==> src/rtl/fc_pkg.sv <==
// Fast-command link shared definitions.
// Symbol codes and command indices for encoder and decoder.
package fc_pkg;

  localparam int FC_NUM_CMDS = 10;

  localparam logic [7:0] FC_IDLE      = 8'hF0;
  localparam logic [7:0] FC_LINKRESET = 8'h33;
  localparam logic [7:0] FC_BCR       = 8'h5A;
  localparam logic [7:0] FC_SYNCTRIG  = 8'h55;
  localparam logic [7:0] FC_L1A_CR    = 8'h66;
  localparam logic [7:0] FC_CHARGEINJ = 8'h69;
  localparam logic [7:0] FC_L1A       = 8'h96;
  localparam logic [7:0] FC_L1A_BCR   = 8'h99;
  localparam logic [7:0] FC_WS_START  = 8'hA5;
  localparam logic [7:0] FC_WS_STOP   = 8'hAA;

  typedef enum logic [3:0] {
    CMD_IDLE      = 4'd0,
    CMD_LINKRESET = 4'd1,
    CMD_BCR       = 4'd2,
    CMD_SYNCTRIG  = 4'd3,
    CMD_L1A_CR    = 4'd4,
    CMD_CHARGEINJ = 4'd5,
    CMD_L1A       = 4'd6,
    CMD_L1A_BCR   = 4'd7,
    CMD_WS_START  = 4'd8,
    CMD_WS_STOP   = 4'd9
  } fc_cmd_e;

  typedef enum logic {
    ST_NORMAL    = 1'b0,
    ST_SLIP_HOLD = 1'b1
  } fc_slip_state_e;

  function automatic logic [7:0] fc_symbol(input logic [3:0] idx);
    logic [7:0] s;
    case (idx)
      CMD_LINKRESET: s = FC_LINKRESET;
      CMD_BCR:       s = FC_BCR;
      CMD_SYNCTRIG:  s = FC_SYNCTRIG;
      CMD_L1A_CR:    s = FC_L1A_CR;
      CMD_CHARGEINJ: s = FC_CHARGEINJ;
      CMD_L1A:       s = FC_L1A;
      CMD_L1A_BCR:   s = FC_L1A_BCR;
      CMD_WS_START:  s = FC_WS_START;
      CMD_WS_STOP:   s = FC_WS_STOP;
      default:       s = FC_IDLE;
    endcase
    return s;
  endfunction

endpackage

==> src/rtl/fc_cmd_fifo.sv <==
// Synchronous command FIFO with count-based full/empty.
// Head entry is presented combinationally on data_o.
module fc_cmd_fifo #(
  parameter int DEPTH = 4,
  parameter int WIDTH = 4
) (
  input  logic             clk_i,
  input  logic             rst_i,
  input  logic             push_i,
  input  logic [WIDTH-1:0] data_i,
  input  logic             pop_i,
  output logic [WIDTH-1:0] data_o,
  output logic             full_o,
  output logic             empty_o
);

  localparam int AW = $clog2(DEPTH);
  localparam int CW = AW + 1;

  logic [WIDTH-1:0] mem_q [DEPTH];
  logic [AW-1:0]    wrPtr_q, wrPtr_d;
  logic [AW-1:0]    rdPtr_q, rdPtr_d;
  logic [CW-1:0]    count_q, count_d;
  logic             doPush, doPop;

  assign full_o  = (count_q == CW'(DEPTH));
  assign empty_o = (count_q == '0);
  assign doPush  = push_i && !full_o;
  assign doPop   = pop_i && !empty_o;
  assign data_o  = mem_q[rdPtr_q];

  // Pointer and occupancy next-state.
  always_comb begin
    wrPtr_d = wrPtr_q;
    rdPtr_d = rdPtr_q;
    count_d = count_q;
    if (doPush) wrPtr_d = wrPtr_q + AW'(1);
    if (doPop)  rdPtr_d = rdPtr_q + AW'(1);
    unique case ({doPush, doPop})
      2'b10:   count_d = count_q + CW'(1);
      2'b01:   count_d = count_q - CW'(1);
      default: count_d = count_q;
    endcase
  end

  // Pointer and occupancy registers; reset flushes contents.
  always_ff @(posedge clk_i) begin
    if (rst_i) begin
      wrPtr_q <= '0;
      rdPtr_q <= '0;
      count_q <= '0;
    end else begin
      wrPtr_q <= wrPtr_d;
      rdPtr_q <= rdPtr_d;
      count_q <= count_d;
    end
  end

  // Storage write; contents are only meaningful below count.
  always_ff @(posedge clk_i) begin
    if (doPush) mem_q[wrPtr_q] <= data_i;
  end

endmodule

==> src/rtl/fc_encoder_tx.sv <==
// Fast-command transmitter: queues command indices and
// serializes 8-bit symbols MSB-first with bit-slip support.
module fc_encoder_tx
  import fc_pkg::*;
#(
  parameter int FIFO_DEPTH = 4
) (
  input  logic       clk320,
  input  logic       rst,
  input  logic       cmdValid,
  input  logic [3:0] cmdSel,
  output logic       cmdReady,
  input  logic       slipReq,
  output logic       fc,
  output logic       frameStart,
  output logic       illegalCmd
);

  fc_slip_state_e state_q, state_d;

  logic [7:0] shreg_q, shreg_d;
  logic [2:0] bitCnt_q, bitCnt_d;
  logic       slipPend_q, slipPend_d;
  logic       fc_q, fc_d;
  logic       fs_q, fs_d;
  logic       ill_q, ill_d;
  logic       rdyEn_q;

  logic       full, empty;
  logic       accept, legal, push, pop;
  logic [3:0] head;
  logic [7:0] nextSym;

  assign cmdReady   = rdyEn_q && !full;
  assign accept     = cmdValid && cmdReady;
  assign legal      = (cmdSel < 4'(FC_NUM_CMDS));
  assign push       = accept && legal;
  assign ill_d      = accept && !legal;
  assign nextSym    = empty ? FC_IDLE : fc_symbol(head);

  assign fc         = fc_q;
  assign frameStart = fs_q;
  assign illegalCmd = ill_q;

  fc_cmd_fifo #(
    .DEPTH (FIFO_DEPTH),
    .WIDTH (4)
  ) u_fifo (
    .clk_i   (clk320),
    .rst_i   (rst),
    .push_i  (push),
    .data_i  (cmdSel),
    .pop_i   (pop),
    .data_o  (head),
    .full_o  (full),
    .empty_o (empty)
  );

  // Serializer next-state: shift, frame boundary load, slip hold.
  always_comb begin
    state_d    = state_q;
    shreg_d    = {shreg_q[6:0], 1'b0};
    bitCnt_d   = bitCnt_q + 3'd1;
    slipPend_d = slipPend_q | slipReq;
    fc_d       = shreg_q[7];
    fs_d       = 1'b0;
    pop        = 1'b0;
    unique case (state_q)
      ST_NORMAL: begin
        fs_d = (bitCnt_q == 3'd0);
        if (bitCnt_q == 3'd7) begin
          if (slipPend_q) begin
            state_d    = ST_SLIP_HOLD;
            shreg_d    = shreg_q;
            bitCnt_d   = 3'd7;
            slipPend_d = 1'b0;
          end else begin
            pop      = !empty;
            shreg_d  = nextSym;
            bitCnt_d = 3'd0;
          end
        end
      end
      ST_SLIP_HOLD: begin
        state_d  = ST_NORMAL;
        pop      = !empty;
        shreg_d  = nextSym;
        bitCnt_d = 3'd0;
      end
      default: state_d = ST_NORMAL;
    endcase
  end

  // Slip state register.
  always_ff @(posedge clk320) begin
    if (rst) state_q <= ST_NORMAL;
    else     state_q <= state_d;
  end

  // Serializer datapath and status registers.
  always_ff @(posedge clk320) begin
    if (rst) begin
      shreg_q    <= FC_IDLE;
      bitCnt_q   <= 3'd0;
      slipPend_q <= 1'b0;
      fc_q       <= 1'b0;
      fs_q       <= 1'b0;
      ill_q      <= 1'b0;
      rdyEn_q    <= 1'b0;
    end else begin
      shreg_q    <= shreg_d;
      bitCnt_q   <= bitCnt_d;
      slipPend_q <= slipPend_d;
      fc_q       <= fc_d;
      fs_q       <= fs_d;
      ill_q      <= ill_d;
      rdyEn_q    <= 1'b1;
    end
  end

endmodule
==> config.mk <==
export PLATFORM = ihp-sg13g2
export DESIGN_NAME = fc_encoder_tx
export DESIGN_NICKNAME = d
export VERILOG_FILES = /design/src/rtl/fc_pkg.sv /design/src/rtl/fc_cmd_fifo.sv /design/src/rtl/fc_encoder_tx.sv
export SDC_FILE = /design/constraint.sdc
export NUM_CORES = 1
export LEC_CHECK = 0
export ABC_AREA = 1
export BUFFER_PORTS_ARGS = -buffer_cell sg13g2_buf_4
export CORE_UTILIZATION = 60
export CTS_CLUSTER_SIZE = 6
export DETAILED_ROUTE_END_ITERATION = 12
export GPL_TIMING_DRIVEN = 0
export PLACE_DENSITY = 0.83
export SLEW_MARGIN = 30
export SYNTH_ARGS = -nofsm -noshare
export SYNTH_HDL_FRONTEND = slang
export SYNTH_SLANG_ARGS = --single-unit
export TNS_END_PERCENT = 50
==> constraint.sdc <==
create_clock -name clk320 -period 1.2 [get_ports clk320]
set_input_delay 0.24 -clock clk320 [delete_from_list [all_inputs] [get_ports clk320]]
set_output_delay 0.24 -clock clk320 [all_outputs]
set_load 0.03 [all_outputs]
[Word-level counts from Yosys, hierarchy flattened]
Memories as Yosys holds them, arrays and structs flattened. A register that Yosys moved wholly into a read port is not among the register bits.
Cells that the tools add are included.
Operators by class
  add/subtract/negate cells: 5
  $mul: 0
  divide/modulo/power cells: 0
  $lt $le $gt $ge: 1
  equality and inequality tests: 5
  shift operators: 0
  mux-type cells: 22
  bitwise operators: 2
  reduce and logical (&&, ||, !) cells: 13
Operators by type and width (count)
  $mux W8: 3
  $pmux W8 S2: 1
  $pmux W3 S2: 2
  $mux W1: 10
  $add A3 B1 Y3 const B: 2
  $eq A3 B3 Y1 const B: 2
  $logic_and A1 B1 Y1: 6
  $logic_not A3 Y1: 2
  $mux W3: 2
  $add A2 B1 Y2 const B: 2
  $lt A4 B4 Y1 const B: 1
  $mux W2: 2
  $pmux W1 S2: 2
  $logic_not A1 Y1: 3
  $ne A3 B3 Y1 const B: 1
  $sub A3 B1 Y3 const B: 1
  $eq A2 B1 Y1 const B: 1
  $eq A2 B2 Y1 const B: 1
  $reduce_bool A2 Y1: 1
  $reduce_or A2 Y1: 1
  $not A1 Y1: 1
  $or A1 B1 Y1: 1
Word-level totals
  flip-flop bits (word level): 24
  latch bits: 0
  RAM bits: 16
  bits in read-only memories: 128
  input bits: 8
  output and inout bits: 4
  word-level logic and storage cells: 61
  memories: 2
Memories
  (no name shown): words 16, width 8, rd ports 1, clocked after Yosys merged registers in 0, wr ports 0, line fc_pkg.sv:38  | case (idx)
  u_fifo.mem_q: words 4, width 4, rd ports 1, clocked after Yosys merged registers in 1, wr ports 1, line fc_cmd_fifo.sv:20  | logic [WIDTH-1:0] mem_q [DEPTH];

[Longest topological paths before layout]
Gate-level depths: netlist of the first run.
  word-level depth: 8
  mapped depth: 11
  depth with buffers taken out: 10

[Hierarchy]
A second synthesis of the first run with hierarchy kept.
Second synthesis, totals
  cells, all modules: 258
  area, all modules: 3808.3 um^2
By module, submodules not included
  fc_cmd_fifo: instances 1, cells an instance 139, area an instance 2164.4 um^2, seq. area each 1224.7 um^2
  fc_encoder_tx: instances 1, cells an instance 119, area an instance 1643.8 um^2, seq. area each 832.8 um^2

[Worst setup path after synthesis of the first run]
OpenSTA, ideal clock, no wires.
  kind: register to register
  start point: reg u_fifo.count_q[0]
  end point: reg u_fifo.count_q[2]
  setup time: 0.120 ns
  arrival time: 0.940 ns
  data required time: 1.080 ns
  path slack: 0.140 ns
  stages on the path, launching flop included: 9
  buffers on the path: 0
  clock period less this slack: 1.060 ns
  cell sequence: dfrbpq_1 -> nor2_2 -> a21oi_2 -> nand3_1 -> nor2_2 -> nand2b_1 -> nand3_1 -> nand2_1 -> nor2_1
Between the ends
  cells in the longest elaborated chain, start to end: 8
  elaborated cells between the ends (all ways): 18
  classes of those cells: 2 x add/sub; 3 x eq/ne; 4 x mux; 9 x reduce/logical
RTL lines
  start: declaration: line fc_cmd_fifo.sv:23  | logic [CW-1:0] count_q, count_d;
  start signal: assignment: line fc_cmd_fifo.sv:55  | count_q <= count_d;
  $eq A3 B3 Y1 (*): line fc_cmd_fifo.sv:26  | assign full_o = (count_q == CW'(DEPTH));
  $logic_not A1 Y1 (*): line fc_encoder_tx.sv:34  | assign cmdReady = rdyEn_q && !full;
  $logic_and A1 B1 Y1 (*): line fc_encoder_tx.sv:34
  via cmdReady: line fc_encoder_tx.sv:12  | output logic cmdReady,
  $logic_and A1 B1 Y1 (*): line fc_encoder_tx.sv:35  | assign accept = cmdValid && cmdReady;
  $logic_and A1 B1 Y1 (*): line fc_encoder_tx.sv:37  | assign push = accept && legal;
  $logic_and A1 B1 Y1 (*): line fc_cmd_fifo.sv:28  | assign doPush = push_i && !full_o;
  $eq A2 B1 Y1 / $eq A2 B2 Y1 (equally long branches): line fc_cmd_fifo.sv:39  | unique case ({doPush, doPop})
  $pmux W3 S2 / $reduce_bool A2 Y1 (equally long branches)
Mark *: on every way through the listed nets, which the timed path passes. The rest lies on a longest branch.
A chain may end at the register's enable or synchronous reset.

==> results of run 1 <==
-- stage by stage --
step | total power [mW] | std cells | utilization, % | setup slack (ns) | area, um2
after floorplan | 2.25 | 307 | - | 0.140 | 4190
after global placement | 2.31 | 318 | 71.7 | -0.0191 | 4350
after detailed placement | 2.33 | 323 | 72.3 | -0.131 | 4380
after CTS | 2.94 | 339 | 75.6 | -0.00319 | 4580
after global routing | 3.07 | 343 | 77.1 | -0.0576 | 4670
final | 2.95 | 343 | 77.1 | 0.0541 | 4670
-- routing by layer --
metal | wire (um) | global-route usage [%] | share of wire, % | vias to the layer above
Metal5 | 0 | 0 | 0 | -
Metal4 | 294 | 0.105 | 4.6 | 0
Metal3 | 2600 | 10.4 | 41 | 59
Metal2 | 3470 | 17.5 | 55 | 756
Metal1 | - | - | - | 993
-- state kept, by name (all words and copies together) (netlist names), named ones only --
name / cells
rdyEn_q: 1
fc: 1
frameStart: 1
u_fifo.count_q: 3
bitCnt_q: 3
u_fifo.wrPtr_q: 2
u_fifo.rdPtr_q: 2
illegalCmd: 1
shreg_q: 8
state_q: 1
slipPend_q: 1
u_fifo.mem_q: 16
-- cell type report --
type / instances / area [um2] / area share (%)
plain buffers: 4 / 49.0 / 1.05
clock buffers: 9 / 131 / 2.80
clock inverters: 6 / 32.7 / 0.699
inverters: 26 / 149 / 3.19
multi-input cells: 193 / 1690 / 36.1
flip-flops and latches: 42 / 2060 / 44.2
tie cells: 42 / 305 / 6.53
repair buffers: 21 / 256 / 5.48
-- kinds of logic (layout without fill, tap and decap cells) --
kind of cell	after synthesis	count (layout)	synth area share (%)
xor+xnor	1	1	0.373
buf+inv	30	66	5.09
compound gates	51	51	12.0
simple gates	141	141	29.4
flops	42	42	52.9
other cells	1	42	0.187
-- worst max path at each step --
| stage | start | end | slack, ns | depth (start not counted) |
|---|---|---|---|---|
| after floorplan | u_fifo.count_q[0]$_SDFFE_PP0P_ | u_fifo.count_q[2]$_SDFFE_PP0P_ | 0.14 | 8 |
| after global placement | cmdSel[1] | u_fifo.mem_q[1][3]$_DFFE_PP_ | -0.02 | 6 |
| after detailed placement | cmdSel[1] | u_fifo.mem_q[1][2]$_DFFE_PP_ | -0.13 | 7 |
| after CTS | flip-flop | shreg_q[2]$_SDFFE_PP0P_ | -0.003 | 12 |
| after global routing | flip-flop | shreg_q[2]$_SDFFE_PP0P_ | -0.06 | 12 |
| final | flip-flop | shreg_q[2]$_SDFFE_PP0P_ | 0.05 | 12 |
-- cells in the mapped netlist --
cell type,number,share of area [%]
xor2_1,1,0.37
buf_1,1,0.19
nor2_2,7,2.0
nand2_2,7,2.0
buf_8,1,0.61
tiehi,1,0.19
inv_2,4,0.75
nand2_1,66,12
nor2b_1,8,1.9
nand2b_1,4,0.93
nor2b_2,1,0.33
dfrbpq_1,42,53
nor3_1,7,1.6
o21ai_1,32,7.5
inv_1,22,3.1
or2_1,1,0.23
buf_2,2,0.47
nand3_1,15,3.5
a21oi_1,18,4.2
a21oi_2,1,0.37
nor2_1,25,4.7
-- worst max-delay path, cell delays in order (launching register included) --
cell,delay (ns)
dfrbpq_2,0.21
buf_8,0.08
buf_4,0.10
nand2_1,0.09
nand2_2,0.05
nor2b_2,0.04
nor2_2,0.11
nor2_2,0.08
nor2_2,0.07
nand2b_1,0.06
nand2_1,0.04
nor2_1,0.04
nor2_1,0.06
-- power breakdown --
part | switching (mW) | internal (mW) | total [mW]
logic | 0.186 | 0.117 | 0.303
clock network | 0.318 | 0.290 | 0.609
registers | 0.0342 | 2.01 | 2.04
-- timing repair --
item                       CTS  global route
cloned                       0             0
resized for setup            8            18
setup endpoints to repair   11            26
setup buffers                1             4
pin swaps                    1             7
==> flow_summary.json, run 1 <==
{
  "grt_pass1_vias": 1815,
  "cts_tree": "done",
  "nNetsFinal": 347,
  "worstPathRequired_ns": 1.30,
  "holdPathStages": 3,
  "cap_viol_max_count": 0,
  "die_area_um2": 13300,
  "final_common_cell": "nand2_1",
  "areaGrowthSynthToFinish_pct": 20.1,
  "min_period_over_period_pct": 95.5,
  "yosysWarnings": 1,
  "drc": 0,
  "drtIter0Drc": 132,
  "portBuffers": 11,
  "startpoint_type": "flip-flop",
  "r2r_end": "shreg_q[2]$_SDFFE_PP0P_",
  "hold-worst-slack_ns": 0.192,
  "ios": 12,
  "final_layout_size_suffix_gt1_share_pct": 19.2,
  "relSlewSlack_pct": 93.4,
  "rrSetupSlack_ns": 0.05,
  "routed-via-count": 1808,
  "antenna_cells": 0,
  "worstRegToRegCells": 12,
  "finalCriticalPeriod_ns": 1.15,
  "cts_buffer_depth": 2,
  "cts_buffers": 9,
  "final_cell_mix": "nand2_1, tiehi, dfrbpq_1, o21ai_1, inv_1",
  "drtPass1Iterations": 4,
  "dieHeight_um": 116,
  "initial_utilization_pct": 64.2,
  "drt-total-wl_mm": 6.37,
  "grt_remaining_overflow": 0,
  "cp.arrival_ns": 1.25,
  "ant_nets": 0,
  "path_clk_slew_ns": 0.05,
  "syn_area_um2": 3890,
  "cts.sinks": 42,
  "worstPathMaxFanout": 8,
  "grt_max_degree": 9,
  "setup_viol": 0,
  "end_kind": "flip-flop",
  "drt-vias-per-instance": 5.27,
  "antenna_found_initial": 0,
  "fmax_ghz": 0.873,
  "p_leak_nw": 111,
  "cts-root-buf": "buf_4",
  "syn_area_per_cell_um2": 14.6,
  "insertion_delay_ns": 0.23,
  "clock_skew_ns": 0.00321,
  "num_rows": 20,
  "worstMarginPinSlew_ns": 0.166,
  "tns_ns": 0,
  "gp_congestion": 0.469,
  "rsz0062_at_grt": "true",
  "fp.coreArea_um2": 6060,
  "fillers": 279,
  "min-delay-start": "slipReq",
  "yosysUniqueCellTypes": 21,
  "postCtsHoldBufs": 0,
  "hold_viol": 0,
  "wl_per_cell_um": 18.6,
  "die_x_um": 116,
  "dpl.hpwl_mm": 4.74,
  "power_density_nw_per_um2": 632,
  "n_tap_cell": 0,
  "seq_area_frac_synth_pct": 52.9,
  "grt_util_all_layers_pct": 6.78,
  "slew_viol_final": 0,
  "crit_type": "flip-flop to flip-flop",
  "h-tree-depth": 3,
  "drv_fanout": 0,
  "vdd_drop_max_mv": 11.7,
  "syn_inst": 266,
  "min_delay_worst_endpoint": "slipPend_q$_SDFF_PP0_",
  "grt_pass1_wl_mm": 10.3,
  "ys_ff_latch": 42,
  "status": "completed",
  "hold_path_class": "input port to flip-flop"
}
No activity file was read; power rests on OpenSTA's default activity.
==> run 2: changes to the inputs <==
--- a/config.mk
+++ b/config.mk
@@ -5,9 +5,8 @@
 export SDC_FILE = /design/constraint.sdc
 export NUM_CORES = 1
 export LEC_CHECK = 0
-export ABC_AREA = 1
 export BUFFER_PORTS_ARGS = -buffer_cell sg13g2_buf_4
-export CORE_UTILIZATION = 60
+export CORE_UTILIZATION = 59
 export CTS_CLUSTER_SIZE = 6
 export DETAILED_ROUTE_END_ITERATION = 12
 export GPL_TIMING_DRIVEN = 0
==> run 2 against run 1 <==
Effect of this change:
- final area decreased by 3.5%
- maximum frequency decreased by 3.4%
- largest cell class unchanged
- via count fell by 19%
- highest routed layer unchanged
- critical path type unchanged
- clock-buffer cell count stayed put
- core utilization fell by 0.84 points
- sequential share of layout area up 1.6 points
- wire length decreased by 16%
- global-route usage fell by 0.80 points
==> flow_summary.json, run 2 <==
{
  "routed-via-count": 1466,
  "dpl.hpwl_mm": 3.78,
  "path_delay_family": "multiplexers",
  "largest_reg_flops": 16,
  "crit_chain": "buf_8 -> mux4_1 -> buf_1 -> mux2_1 -> a221oi_1 -> a21oi_1",
  "fin_util_pct": 76.2,
  "final_common_cell": "tiehi",
  "min_delay_worst_endpoint": "illegalCmd$_SDFF_PP0_",
  "cts.sinks": 42,
  "slew_viol_final": 0,
  "synth.largest_area_cell": "dfrbpq_1",
  "postCtsHoldBufs": 0,
  "vdd_drop_max_mv": 3.09,
  "rrSetupSlack_ns": 0.01,
  "worstRegToRegCells": 6,
  "drt-vias-per-instance": 5.47,
  "largestRegisters": "u_fifo.mem_q (16), shreg_q (8)",
  "regMostFlops": "u_fifo.mem_q",
  "min-delay-start": "cmdValid",
  "status": "completed",
  "grt_pass1_vias": 1419,
  "syn_inst": 179,
  "clock_skew_ns": 0.00341,
  "ys_ff_latch": 42,
  "gp_congestion": 0.467,
  "drtPass1Iterations": 4,
  "dpl_worst_slack_ns": -0.124,
  "synthFlopType": "dfrbpq_1",
  "final_layout_size_suffix_gt1_share_pct": 17.2,
  "design_area_um2": 4510,
  "startpoint_type": "flip-flop",
  "cap_viol_max_count": 0,
  "final_cell_mix": "tiehi, dfrbpq_1, buf_4, buf_1, mux2_1",
  "finalNonFillerCells": 268,
  "initial_utilization_pct": 61.9,
  "yosysWarnings": 1,
  "fillers": 258,
  "dieHeight_um": 114,
  "hold_viol": 0,
  "path_clk_slew_ns": 0.04,
  "die_area_um2": 12900,
  "min_period_over_period_pct": 98.9,
  "hold_path_class": "input port to flip-flop",
  "cts-root-buf": "buf_4",
  "cts_tree": "done",
  "place_inst": 234,
  "drtIter0Drc": 90,
  "finalCriticalPeriod_ns": 1.19,
  "worstPathMaxFanout": 5,
  "drt-total-wl_mm": 5.32,
  "ant_nets": 0,
  "drc": 0,
  "r2r_end": "shreg_q[3]$_SDFFE_PP0P_",
  "seq_area_frac_synth_pct": 56.2,
  "n_tap_cell": 0,
  "h-tree-depth": 3,
  "syn_area_um2": 3660,
  "worstMarginPinSlew_ns": 0.206,
  "syn_area_per_cell_um2": 20.5,
  "end_kind": "flip-flop",
  "grt_util_all_layers_pct": 5.98,
  "cp.arrival_ns": 1.29,
  "fmax_ghz": 0.843,
  "cts_buffers": 9,
  "synth_commonest_cells": "dfrbpq_1, mux2_1, o21ai_1, a21oi_1, nor2_1",
  "antenna_cells": 0,
  "grt_max_degree": 9,
  "grt_pass1_wl_mm": 8.35,
  "antenna_found_initial": 0,
  "areaGrowthSynthToFinish_pct": 23.1,
  "crit_type": "flip-flop to flip-flop",
  "grt_remaining_overflow": 0,
  "ios": 12,
  "setup_viol": 0,
  "tns_ns": 0,
  "placed_area_um2": 4150,
  "relSlewSlack_pct": 91.8,
  "synth_top_area_share_pct": 56.2,
  "die_x_um": 114,
  "synth.area.top_cells": "dfrbpq_1, mux2_1, mux4_1",
  "insertion_delay_ns": 0.22,
  "nNetsFinal": 272,
  "num_rows": 20,
  "slowest_stage": "mux4_1",
  "setup_ws_ns": 0.0132,
  "p_total_mw": 3.04,
  "wl_per_cell_um": 19.8,
  "hold-worst-slack_ns": 0.178,
  "holdPathStages": 3,
  "power_density_nw_per_um2": 674,
  "crit_buf_inv": 2,
  "rsz0062_at_grt": "true",
  "yosysMostFrequentCell": "dfrbpq_1",
  "worstPathRequired_ns": 1.30,
  "drv_fanout": 0,
  "max_stage_delay_ns": 0.27,
  "cts_buffer_depth": 2,
  "fp.coreArea_um2": 5910,
  "p_leak_nw": 112,
  "yosysUniqueCellTypes": 31,
  "portBuffers": 11
}
[run 2: worst max path at each step]
stage	from	cells past startpoint	to	slack [ns]
floorplan	u_fifo.count_q[1]$_SDFFE_PP0P_	7	u_fifo.mem_q[3][0]$_DFFE_PP_	0.02
global placement	cmdSel[1]	7	u_fifo.mem_q[1][1]$_DFFE_PP_	-0.11
detailed placement	cmdSel[1]	7	u_fifo.mem_q[3][1]$_DFFE_PP_	-0.12
CTS	u_fifo.count_q[0]$_SDFFE_PP0P_	7	u_fifo.mem_q[1][1]$_DFFE_PP_	0.008
global route	flip-flop	6	shreg_q[3]$_SDFFE_PP0P_	-0.04
finish	flip-flop	6	shreg_q[3]$_SDFFE_PP0P_	0.01
[run 2: kinds of logic (layout without fill, tap and decap cells)]
logic type | after synthesis | after routing | share of synthesized area (%)
multiplexers | 25 | 25 | 14.6
AO/OA/AOI/OAI | 33 | 33 | 8.77
buffers and inverters | 13 | 61 | 2.97
other | 1 | 42 | 0.198
AND/OR/NAND/NOR | 57 | 57 | 14.1
XOR/XNOR | 8 | 8 | 3.17
flip-flops | 42 | 42 | 56.2
[run 2: tightest hold or removal path, cell delays in order]
cell and delay (ns):
buf_4 0.06, nand2_1 0.03, nor3_1 0.04
[run 2: area by class of cell]
type                       count  area (um2)  share of cell area [%]
buffer                         7        81.6                    1.81
clock buffer                   9         131                    2.90
clock inverter                 6        32.7                   0.724
inverter                       6        32.7                   0.724
multi-input combinational    123        1530                    33.9
sequential                    42        2060                    45.8
tie                           42         305                    6.76
timing repair buffer          33         332                    7.36
[run 2: power by group]
| part | internal (mW) | total (mW) | switching, mW |
|---|---|---|---|
| Clock | 0.290 | 0.604 | 0.314 |
| Combinational | 0.191 | 0.350 | 0.158 |
| Sequential | 2.04 | 2.09 | 0.0471 |
| Total | 2.52 | 3.04 | 0.519 |
[run 2: routing by layer]
layer | wire [um] | up-vias | global-route usage [%]
Metal3 | 2120 | 36 | 8.88
Metal2 | 3000 | 630 | 15.9
Metal5 | 0 | - | 0
Metal1 | - | 800 | -
Metal4 | 196 | 0 | 0
[run 2: timing repair]
action	in CTS	in global routing
resized for setup	1	11
hold endpoints to repair	0	0
endpoints found under the setup margin	10	17
setup buffers	4	15
pin swaps	4	3
gates cloned	0	0
==> run 3: changes to the inputs <==
--- a/config.mk
+++ b/config.mk
@@ -6,12 +6,12 @@
 export NUM_CORES = 1
 export LEC_CHECK = 0
 export BUFFER_PORTS_ARGS = -buffer_cell sg13g2_buf_4
-export CORE_UTILIZATION = 59
+export CORE_UTILIZATION = 25
 export CTS_CLUSTER_SIZE = 6
 export DETAILED_ROUTE_END_ITERATION = 12
 export GPL_TIMING_DRIVEN = 0
-export PLACE_DENSITY = 0.83
-export SLEW_MARGIN = 30
+export PLACE_DENSITY = 0.42
+export SLEW_MARGIN = 20
 export SYNTH_ARGS = -nofsm -noshare
 export SYNTH_HDL_FRONTEND = slang
 export SYNTH_SLANG_ARGS = --single-unit
==> run 3 against run 2 <==
Effect of this change:
- setup slack improved by 0.029 ns
- critical path depth did not move
- clock skew is 0.0036 ns higher
- non-clock buffer count is 7 lower
- final area shrank 1.6%
- wire length increased by 5.0%
- total power about the same
- sequential share of layout area increased by 0.77 points
- critical path type unchanged
- critical endpoint unchanged
- largest power group unchanged
==> flow_summary.json, run 3 (synthesized netlist as in run 2, its figures left out) <==
{
  "hold_path_class": "input port to flip-flop",
  "largest_reg_flops": 16,
  "cts_tree": "done",
  "num_rows": 31,
  "setup_ws_ns": 0.0425,
  "cts_buffer_depth": 2,
  "fp.coreArea_um2": 14100,
  "cp.arrival_ns": 1.27,
  "antenna_cells": 0,
  "end_kind": "flip-flop",
  "design_area_um2": 4440,
  "cts_buffers": 9,
  "grt_util_all_layers_pct": 3.48,
  "ios": 12,
  "drt-total-wl_mm": 5.58,
  "die_x_um": 156,
  "worstPathMaxFanout": 5,
  "place_inst": 234,
  "insertion_delay_ns": 0.24,
  "die_area_um2": 24300,
  "drtIter0Drc": 50,
  "rsz0062_at_grt": "true",
  "grt_pass1_wl_mm": 9.07,
  "dpl_worst_slack_ns": -0.153,
  "nNetsFinal": 265,
  "cts-root-buf": "buf_4",
  "p_total_mw": 3.04,
  "hold_viol": 0,
  "routed-via-count": 1370,
  "drt-vias-per-instance": 5.25,
  "path_clk_slew_ns": 0.04,
  "antenna_found_initial": 0,
  "placed_area_um2": 4150,
  "areaGrowthSynthToFinish_pct": 21.2,
  "grt_remaining_overflow": 0,
  "final_common_cell": "tiehi",
  "dpl.hpwl_mm": 4.12,
  "worstPathRequired_ns": 1.31,
  "drv_fanout": 0,
  "startpoint_type": "flip-flop",
  "largestRegisters": "u_fifo.mem_q (16), shreg_q (8)",
  "ant_nets": 0,
  "n_tap_cell": 0,
  "drtPass1Iterations": 4,
  "gp_congestion": 0.453,
  "status": "completed",
  "relSlewSlack_pct": 86.6,
  "p_leak_nw": 620,
  "clock_skew_ns": 0.00703,
  "cap_viol_max_count": 0,
  "regMostFlops": "u_fifo.mem_q",
  "min_period_over_period_pct": 96.5,
  "portBuffers": 11,
  "wl_per_cell_um": 21.4,
  "setup_viol": 0,
  "fillers": 947,
  "crit_type": "flip-flop to flip-flop",
  "initial_utilization_pct": 25.9,
  "finalNonFillerCells": 261,
  "cts.sinks": 42,
  "dieHeight_um": 156,
  "power_density_nw_per_um2": 685,
  "grt_max_degree": 9,
  "drc": 0,
  "slew_viol_final": 0,
  "grt_pass1_vias": 1467,
  "fmax_ghz": 0.864,
  "vdd_drop_max_mv": 9.14,
  "finalCriticalPeriod_ns": 1.16,
  "h-tree-depth": 3,
  "final_layout_size_suffix_gt1_share_pct": 18.0,
  "worstMarginPinSlew_ns": 0.335,
  "final_cell_mix": "tiehi, dfrbpq_1, buf_4, mux2_1, o21ai_1"
}
==> run 3: area by class of cell <==
cell class	count	area, um2	area share, %
Sequential cell	42	2070	46.6
Buffer	7	78.0	1.76
Inverter	6	32.7	0.736
Multi-Input combinational cell	123	1510	34.0
Clock buffer	9	131	2.94
Tie cell	42	305	6.87
Timing Repair Buffer	26	283	6.38
Clock inverter	6	32.7	0.736
==> run 3: repair_timing <==
item / in CTS / in global routing
endpoints found under the setup margin: 14 / 19
gates resized for setup: 3 / 8
hold buffers: 0 / 0
setup buffers: 4 / 8
pin swaps: 3 / 7
==> run 3: path summary, 6_finish.rpt <==
path,startpoint,slack [ns],to,cells after the start
setup / recovery,flip-flop,0.04,shreg_q[3]$_SDFFE_PP0P_,6
hold reg to reg,bitCnt_q[0]$_SDFF_PP0_,0.28,frameStart$_SDFF_PP0_,1
hold / removal,cmdValid,0.16,illegalCmd$_SDFF_PP0_,3
setup reg to reg,flip-flop,0.04,shreg_q[3]$_SDFFE_PP0P_,6
==> run 3: worst max-delay path: stages, from the launching register on <==
cell	delay (ns)
dfrbpq_2	0.19
buf_8	0.08
mux4_1	0.29
nor2b_2	0.12
mux2_1	0.12
a221oi_1	0.15
a21oi_1	0.09
==> run 3: metal layers <==
layer	routed length, um	share of wire [%]	GRT usage (%)	vias up
Metal1	-	-	-	780
Metal2	2990	54	8.20	586
Metal3	2560	46	5.96	4
Metal4	34	0.61	0	0
Metal5	0	0	0	-
==> run 3: power by group <==
part | internal [mW] | switching (mW)
Sequential | 2.04 | 0.0438
Clock | 0.291 | 0.335
Combinational | 0.183 | 0.149
Total | 2.51 | 0.528
==> run 3: metrics by stage <==
stage                     TNS, ns  util (%)  hold slack [ns]
after floorplan                 0         -            0.258
after global placement      -2.07      29.2            0.272
after detailed placement    -1.79      29.4            0.277
final                           0      31.4            0.162
after CTS                       0      30.8            0.146
after global routing       -0.375      31.4            0.140
